### src/rtl/eth_rx_arbiter.sv
// Two-source round-robin packet arbiter feeding packet_decoder.
// Packets are never interleaved; over-length packets are cut and the tail drained.
module eth_rx_arbiter #(
  parameter int DW = 32,
  parameter int KW = DW / 8,
  parameter int BW = 12,
  parameter int CW = 16
) (
  input  logic          clk,
  input  logic          rst,
  input  logic [DW-1:0] s0_data,
  input  logic [DW-1:0] s1_data,
  input  logic          s0_valid,
  input  logic          s1_valid,
  input  logic          s0_last,
  input  logic          s1_last,
  input  logic [KW-1:0] s0_keep,
  input  logic [KW-1:0] s1_keep,
  output logic          s0_ready,
  output logic          s1_ready,
  input  logic [1:0]    port_en,
  input  logic [BW-1:0] max_beats,
  output logic [DW-1:0] packet4_byte,
  output logic          data_valid,
  output logic          last_valid,
  output logic [KW-1:0] keep,
  output logic [1:0]    grant,
  output logic [CW-1:0] pkt_cnt0,
  output logic [CW-1:0] pkt_cnt1,
  output logic          trunc_err
);

  typedef enum logic [2:0] {IDLE, GRANT0, GRANT1, DRAIN0, DRAIN1} state_t;

  state_t        r_state, w_state_nxt;
  logic          r_rr_last;
  logic [BW-1:0] r_beats;
  logic [DW-1:0] r_data;
  logic [KW-1:0] r_keep;
  logic          r_dv, r_lv, r_trunc;
  logic [CW-1:0] r_pkt_cnt0, r_pkt_cnt1;

  logic [1:0]    w_req;
  logic          w_sel, w_in_grant, w_in_drain;
  logic          w_valid, w_last, w_acc, w_fwd, w_trunc;
  logic [DW-1:0] w_data;
  logic [KW-1:0] w_keep;
  logic [BW-1:0] w_beats_nxt;

  assign w_req      = {s1_valid & port_en[1], s0_valid & port_en[0]};
  assign w_sel      = (r_state == GRANT1) || (r_state == DRAIN1);
  assign w_in_grant = (r_state == GRANT0) || (r_state == GRANT1);
  assign w_in_drain = (r_state == DRAIN0) || (r_state == DRAIN1);

  assign s0_ready = (r_state == GRANT0) || (r_state == DRAIN0);
  assign s1_ready = (r_state == GRANT1) || (r_state == DRAIN1);

  assign w_valid = w_sel ? s1_valid : s0_valid;
  assign w_last  = w_sel ? s1_last  : s0_last;
  assign w_data  = w_sel ? s1_data  : s0_data;
  assign w_keep  = w_sel ? s1_keep  : s0_keep;

  assign w_acc       = (w_in_grant | w_in_drain) & w_valid;
  assign w_fwd       = w_in_grant & w_valid;
  assign w_beats_nxt = r_beats + BW'(1);
  // A real last beat landing exactly on the limit is a normal end, not a cut.
  assign w_trunc     = w_fwd & ~w_last & (max_beats != '0) & (w_beats_nxt == max_beats);

  always_comb begin
    w_state_nxt = r_state;
    grant       = 2'b00;
    unique case (r_state)
      IDLE: begin
        if (w_req == 2'b11)  w_state_nxt = r_rr_last ? GRANT0 : GRANT1;
        else if (w_req[0])   w_state_nxt = GRANT0;
        else if (w_req[1])   w_state_nxt = GRANT1;
      end
      GRANT0, GRANT1: begin
        grant = w_sel ? 2'b10 : 2'b01;
        if (w_acc & w_last) w_state_nxt = IDLE;
        else if (w_trunc)   w_state_nxt = w_sel ? DRAIN1 : DRAIN0;
      end
      DRAIN0, DRAIN1: begin
        grant = w_sel ? 2'b10 : 2'b01;
        if (w_acc & w_last) w_state_nxt = IDLE;
      end
      default: w_state_nxt = IDLE;
    endcase
  end

  always_ff @(posedge clk or negedge rst) begin
    if (!rst) begin
      r_state    <= IDLE;
      r_rr_last  <= 1'b1;
      r_beats    <= '0;
      r_data     <= '0;
      r_keep     <= '0;
      r_dv       <= 1'b0;
      r_lv       <= 1'b0;
      r_trunc    <= 1'b0;
      r_pkt_cnt0 <= '0;
      r_pkt_cnt1 <= '0;
    end else begin
      r_state <= w_state_nxt;
      if (r_state == IDLE && w_state_nxt != IDLE) begin
        r_rr_last <= (w_state_nxt == GRANT1);
        r_beats   <= '0;
      end else if (w_fwd) begin
        r_beats <= w_beats_nxt;
      end
      r_dv    <= w_fwd;
      r_lv    <= w_fwd & (w_last | w_trunc);
      r_trunc <= w_trunc;
      if (w_fwd) begin
        r_data <= w_data;
        r_keep <= w_trunc ? {KW{1'b1}} : w_keep;
      end
      if (w_fwd & (w_last | w_trunc)) begin
        if (w_sel) r_pkt_cnt1 <= r_pkt_cnt1 + CW'(1);
        else       r_pkt_cnt0 <= r_pkt_cnt0 + CW'(1);
      end
    end
  end

  assign packet4_byte = r_data;
  assign data_valid   = r_dv;
  assign last_valid   = r_lv;
  assign keep         = r_keep;
  assign trunc_err    = r_trunc;
  assign pkt_cnt0     = r_pkt_cnt0;
  assign pkt_cnt1     = r_pkt_cnt1;

endmodule

### config.mk
export PLATFORM = ihp-sg13g2
export DESIGN_NAME = eth_rx_arbiter
export DESIGN_NICKNAME = d
export VERILOG_FILES = /design/src/rtl/eth_rx_arbiter.sv
export SDC_FILE = /design/constraint.sdc
export NUM_CORES = 1
export LEC_CHECK = 0
export ABC_AREA = 1
export BUFFER_PORTS_ARGS = -buffer_cell sg13g2_buf_2
export CAP_MARGIN = 20
export CORE_MARGIN = 24
export CORE_UTILIZATION = 35
export CTS_CLUSTER_DIAMETER = 60
export DETAILED_ROUTE_END_ITERATION = 16
export PLACE_DENSITY_LB_ADDON = 0.08
export SLEW_MARGIN = 20
export SYNTH_ARGS = -nofsm -noshare
export SYNTH_HDL_FRONTEND = slang
export SYNTH_SLANG_ARGS = --single-unit
### constraint.sdc
create_clock -name clk -period 2.4 [get_ports clk]
set_input_delay 0.12 -clock clk [delete_from_list [all_inputs] [get_ports clk]]
set_output_delay 0.12 -clock clk [all_outputs]
set_load 0.005 [all_outputs]
==> flow_summary.ini, run 1 <==
[status]
status = complete, but fails checks
violations = fanout limit

[floorplan]
io_pins = 167
die_area_um2 = 41420
die_height_um = 203.5
start_util_pct = 36.00
tapCellCount = 0
coreArea_um2 = 23510
rows = 40
die_w_um = 203.5

[global_routing]
grt_overflow = 0
antenna_found_initial = 0
grt_use_total_pct = 6.687
grt_pass1_vias = 4582
grt_pass1_wl_um = 31210
grt_max_degree = 17

[worst_setup_path]
path_cells = nand2_2, nor3_2, nand4_1, buf_2, nor2_2, nand3_1, buf_1, nand2_2, nand2_2, nand2_1, nand3_1, nor2b_1, nand2_2, a21oi_2, buf_4, buf_2, nand3_1, nor2b_2, xor2_1
critPathArrivalTime_ps = 2390
cp_common_cell = nand2_2
worstSetupPathType = flop to flop
critPathRequiredTime_ps = 2580
crit_family = simple AND/OR/NAND/NOR gates
cp-start-kind = flop
path_buf_inv = 4
cp_max_fo = 7
critPathMaxStageDelay_ps = 210
worstSetupEndpointType = flop
cp_slowest_cell = dfrbpq_1

[power_and_ir_drop]
p_switching_uw = 1524
ir_worst_vdd_uv = 9174
power_frac_seq_pct = 47.7
switching_share_pct = 26.06
p_int_uw = 4322
p_total_uw = 5846
pwr-share-clk_pct = 25.1
p_comb_share_pct = 27.2
leakage_uw = 0.8314
p_per_area_nw_per_um2 = 525.7

[yosys]
seq_area_frac_synth_pct = 50.34
syn_nets = 643
synth_cell_types = 30
yosysWarnings = 1
ys_ff_latch = 87
syn_avg_cell_area_um2 = 15.36
netlist_instances = 551
syn_area_um2 = 8466

[cts]
clock-sinks = 87
cts_tree = built
clkSlewWorstSetupHoldPaths_ps = 30
insertion_delay_ps = 300
clk_path_buf_depth = 2
cts_root_buffer = buf_8
ctsHoldBuffers = 0
numCtsBuffers = 17
cts_max_level = 4

[job]
drv_cap = 0

[cells_and_area]
regArea_um2 = 4264
design_area_um2 = 11120
syn_to_final_growth_pct = 31.35
multi_input_area_um2 = 3778
num-fill-cells = 1461
finalNetCount = 870
drive_gt1_share_pct = 27.90
diodes = 0
finalNonFillerCells = 785
fin_util_pct = 47.29

[timing]
fin_hold_ws_ps = 48.74
setup_viol = 0
worstMarginPinSlew_ps = 273.9
max_freq_ghz = 0.4519
fin_crit_sh_pct = 92.20
maxSlewHeadroom_pct = 89.08
fin_skew_ps = 7.289
finalCriticalPeriod_ps = 2213
maxSlewViolCount = 0
drv_fanout = 1
final_hold_viol_count = 0
rsz0062_at_grt = no

[routing]
dr.pass1.iters = 4
ant_nets = 0
drt_iter0_drc = 186
drc = 0
via_per_inst = 5.431
vias = 4263
routedWlPerCell_um = 26.16
wl_um = 20540

[placed_design]
dpl.hpwl_um = 17200
port_buffers = 166
dpl-instance-area_um2 = 10210
dp.cells = 748
place_congestion = 0.5836

[worst_hold_path]
hold_class = input pin to asynchronous set/reset pin
sequential cells by signal, indices dropped and copies added (netlist names):
register,count
pkt_cnt1,16
r_rr_last,1
r_beats,12
last_valid,1
trunc_err,1
keep,4
pkt_cnt0,16
r_state,3
packet4_byte,32
data_valid,1
cells in the final DEF (no fill, tap or decap), drive strengths merged, types with 3 or more instances in the layout:
cell type,netlist,final
and3,4,4
mux2,4,4
xnor2,32,32
o21ai,48,48
nor3,11,11
inv,36,45
nand3,34,34
buf,27,252
nor2,69,69
and2,3,3
nand2b,39,39
nand4,6,6
nand2,78,78
dfrbpq,87,87
a21oi,43,43
nor2b,17,17
xor2,10,10
worst register-to-register path: stages, from the launching register on:
cell      delay, ps
dfrbpq_1        210
nand2_2          90
nor3_2          150
nand4_1         140
buf_2           130
nor2_2           80
nand3_1         110
buf_1           100
nand2_2          50
nand2_2          70
nand2_1          50
nand3_1          70
nor2b_1         100
nand2_2          80
a21oi_2         130
buf_4           160
buf_2           100
nand3_1         120
nor2b_2          70
xor2_1          100
stage by stage:
step                setup WS, ps  TNS, ps
finish                     187.2        0
global route               9.033        0
CTS                        59.82        0
detailed placement        -66.19   -426.0
global placement           254.2        0
floorplan                  583.9        0
logic make-up (layout without fill, tap and decap cells):
logic type | Yosys count | count (layout) | share of synthesized area, %
XOR/XNOR | 42 | 42 | 7.201
multiplexers | 4 | 4 | 0.8573
AO/OA/AOI/OAI | 91 | 91 | 9.880
flip-flops | 87 | 87 | 50.34
buffers and inverters | 63 | 297 | 5.079
AND/OR/NAND/NOR | 264 | 264 | 26.64
worst paths after layout:
path / slack [ps] / startpoint / cells past startpoint / to
worst min register to register: 280 / pkt_cnt0[15] / 1 / pkt_cnt0[15]
worst max-delay path: 190 / r_beats[1] / 19 / pkt_cnt0[15]
min in group clk: 50 / s0_data[19] / 3 / packet4_byte[19]
max in group asynchronous: 1600 / rst / 4 / packet4_byte[3]
worst min-delay path: 50 / rst / 1 / packet4_byte[30]
worst max register to register: 190 / r_beats[1] / 19 / pkt_cnt0[15]
layout make-up:
class                           count  share of cell area, %
Sequential cell                    87                  38.34
Multi-Input combinational cell    401                  33.97
Timing Repair Buffer              235                  18.73
Clock buffer                       17                  6.738
Inverter                           36                  1.778
Clock inverter                      9                 0.4405
power by group through the flow:
| stage | Clock [uW] | Sequential [uW] | Combinational [uW] |
|---|---|---|---|
| floorplan | 0 | 2770 | 900 |
| global placement | 0 | 2800 | 1570 |
| detailed placement | 0 | 2800 | 1600 |
| CTS | 1500 | 2800 | 1600 |
| global route | 1550 | 2830 | 1810 |
| finish | 1470 | 2790 | 1590 |
synthesized netlist by cell type:
library cell / number / share of area, %
a21oi_1: 41 / 4.4
a21oi_2: 2 / 0.34
and2_1: 3 / 0.32
and3_1: 4 / 0.60
buf_1: 21 / 1.8
buf_2: 3 / 0.32
buf_4: 2 / 0.34
buf_8: 1 / 0.28
dfrbpq_1: 87 / 50
inv_1: 35 / 2.3
inv_2: 1 / 0.086
mux2_1: 4 / 0.86
nand2_1: 69 / 5.9
nand2_2: 9 / 1.2
nand2b_1: 38 / 4.1
nand2b_2: 1 / 0.17
nand3_1: 34 / 3.6
nand3b_1: 1 / 0.15
nand4_1: 6 / 0.77
nor2_1: 63 / 5.4
nor2_2: 6 / 0.77
nor2b_1: 14 / 1.5
nor2b_2: 3 / 0.45
nor3_1: 9 / 0.96
nor3_2: 2 / 0.39
nor4_2: 1 / 0.26
o21ai_1: 48 / 5.1
or2_1: 1 / 0.11
xnor2_1: 32 / 5.5
xor2_1: 10 / 1.7
repair_timing:
action	in CTS	in global routing
setup endpoints to repair	11	28
resized for setup	0	7
pin swaps	1	5
setup buffers	1	10
metal layers:
metal | routed length, um | track usage [%] | share of wire, %
Metal4 | 242 | 0.1481 | 1.2
Metal5 | 0 | 0 | 0
Metal3 | 9540 | 11.28 | 46
Metal2 | 10760 | 15.79 | 52
Power figures use the tool's default switching activity.
==> inputs of run 2 (changes only) <==
CORE_ASPECT_RATIO = 2   (was not set)
==> run 2 against run 1 <==
  * The flow still finishes with violations (fanout limit)
  * Cell count is 2.2% lower
  * Cell area shrank 1.6%
  * Critical path type unchanged
  * Total power barely moved
  * Utilization is 1.1 points lower
  * Clock skew up 10 ps
  * Sequential power about the same
  * Count of clock-buffer cells in the layout is the same
  * Highest routed layer unchanged
  * Critical path depth fell by 3
  * Critical endpoint is now pkt_cnt1[15]
  * Flip-flop and latch count unchanged
  * Worst setup slack gained 63 ps
==> flow_summary.ini, run 2 (same netlist as run 1, synthesis figures left out) <==
[routing]
dr.pass1.iters = 4
routedWlPerCell_um = 28.28
via_per_inst = 5.516
drc = 0
wl_um = 21720
vias = 4236
drt_iter0_drc = 233
ant_nets = 0

[status]
status = complete, but fails checks
violations = fanout limit

[power_and_ir_drop]
p_int_uw = 4283
power_frac_seq_pct = 47.6
pwr-share-clk_pct = 25.6
ir_worst_vdd_uv = 8295
p_per_area_nw_per_um2 = 533.8
p_comb_share_pct = 26.8
switching_share_pct = 26.67
leakage_uw = 0.8513
p_switching_uw = 1558

[worst_setup_path]
critPathArrivalTime_ps = 2320
worstSetupEndpointType = flop
cp-start-kind = flop
cp_max_fo = 8
cp_slowest_cell = dfrbpq_1
critPathMaxStageDelay_ps = 240
critPathRequiredTime_ps = 2570
path_cells = nand2_2, nor3_2, nand4_1, buf_1, nor3_2, nand3_1, nand2b_2, nand2_2, nand2_2, nor2b_2, nand2_2, a21oi_2, buf_8, nand2_2, buf_1, o21ai_1
cp_common_cell = nand2_2
worstSetupPathType = flop to flop

[cts]
clkSlewWorstSetupHoldPaths_ps = 30
cts_setup_buffers = 0
cts_resized = 0
cts_max_level = 4
numCtsBuffers = 17
cts_tree = built
clock-sinks = 87
ctsHoldBuffers = 0
insertion_delay_ps = 300
clk_path_buf_depth = 2
cts_root_buffer = buf_8

[global_routing]
grt_overflow = 0
grt_pass1_wl_um = 32110
grt_pass1_vias = 4490
grt_max_degree = 17
grt_use_total_pct = 6.995
antenna_found_initial = 0

[placed_design]
dpl-instance-area_um2 = 10140
place_congestion = 0.5680
dpl.hpwl_um = 18290
pre_cts_slack_ps = 212.1
port_buffers = 166

[cells_and_area]
design_area_um2 = 10940
syn_to_final_growth_pct = 29.28
multi_input_area_um2 = 3781
diodes = 0
largest_reg_flops = 32
finalNetCount = 853
layout_common_cells = 169 x buf_2, 87 x dfrbpq_1, 68 x nand2_1, 63 x nor2_1
final_common_cell = buf_2
regArea_um2 = 4262
drive_gt1_share_pct = 27.86
num-fill-cells = 1484

[floorplan]
rows = 57
die_area_um2 = 42330
die_w_um = 158.0
die_height_um = 267.9
start_util_pct = 35.75
coreArea_um2 = 23680
tapCellCount = 0
io_pins = 167

[timing]
max_freq_ghz = 0.4652
setup_viol = 0
drv_fanout = 1
rsz0062_at_grt = no
finalCriticalPeriod_ps = 2149
worstMarginPinSlew_ps = 298.2
final_hold_viol_count = 0
maxSlewHeadroom_pct = 88.11
fin_crit_sh_pct = 89.56
layout_setup_ws_ps = 250.5
maxSlewViolCount = 0
finalSetupTns_ps = 0
fin_skew_ps = 17.29

[job]
drv_cap = 0

[worst_hold_path]
hold_class = input pin to asynchronous set/reset pin
run 2: cell types whose count changed in the layout (fill, tap and decap cells not counted):
cell      before  now
buf_1         60   48
nor2b_2        3    4
dfrbpq_2       1    0
nor2b_1       14   13
buf_8          4    2
buf_4          3    0
dfrbpq_1      86   87
run 2: final cells by class:
type / count / share of cell area, %
timing repair buffer: 218 / 17.41
inverter: 36 / 1.807
multi-input combinational: 401 / 34.55
sequential: 87 / 38.94
clock buffer: 17 / 6.847
clock inverter: 9 / 0.4476
run 2: routing by layer:
layer	global-route usage, %	wire length (um)	up-vias
Metal5	0	0	-
Metal3	10.55	9491	48
Metal4	0.1992	374	0
Metal1	-	-	2279
Metal2	17.93	11850	1909
run 2: worst max-delay path, delay by kind of cell (launching register included):
kind,cells,cell delay (ps)
buf+inv,3,430
flops,1,240
compound gates,2,240
simple gates,11,1110
run 2: final timing paths:
check	end	startpoint	depth (start not counted)	slack (ps)
worst min register to register	pkt_cnt0[15]	pkt_cnt0[15]	1	280
max in group asynchronous	pkt_cnt1[10]	rst	4	1670
min in group clk	packet4_byte[21]	s0_data[21]	3	50
worst max-delay path	pkt_cnt1[15]	r_beats[0]	16	250
worst max register to register	pkt_cnt1[15]	r_beats[0]	16	250
worst min-delay path	pkt_cnt0[15]	rst	1	20
run 2: metrics by stage:
step	std cells	power (uW)	utilization (%)	hold slack, ps
3_3_place_gp	742	4367	42.81	264.5
6_report	768	5842	46.21	17.85
3_5_place_dp	742	4389	42.81	271.7
5_1_grt	768	6187	46.21	10.13
4_1_cts	768	5912	46.18	10.43
2_1_floorplan	551	3670	-	217.0
run 2: power by group through the flow:
stage,Clock (uW),Combinational [uW],Sequential [uW]
after floorplan,0,900,2770
after global placement,0,1570,2800
after detailed placement,0,1590,2800
after CTS,1530,1600,2790
after global routing,1590,1780,2820
final,1490,1570,2780
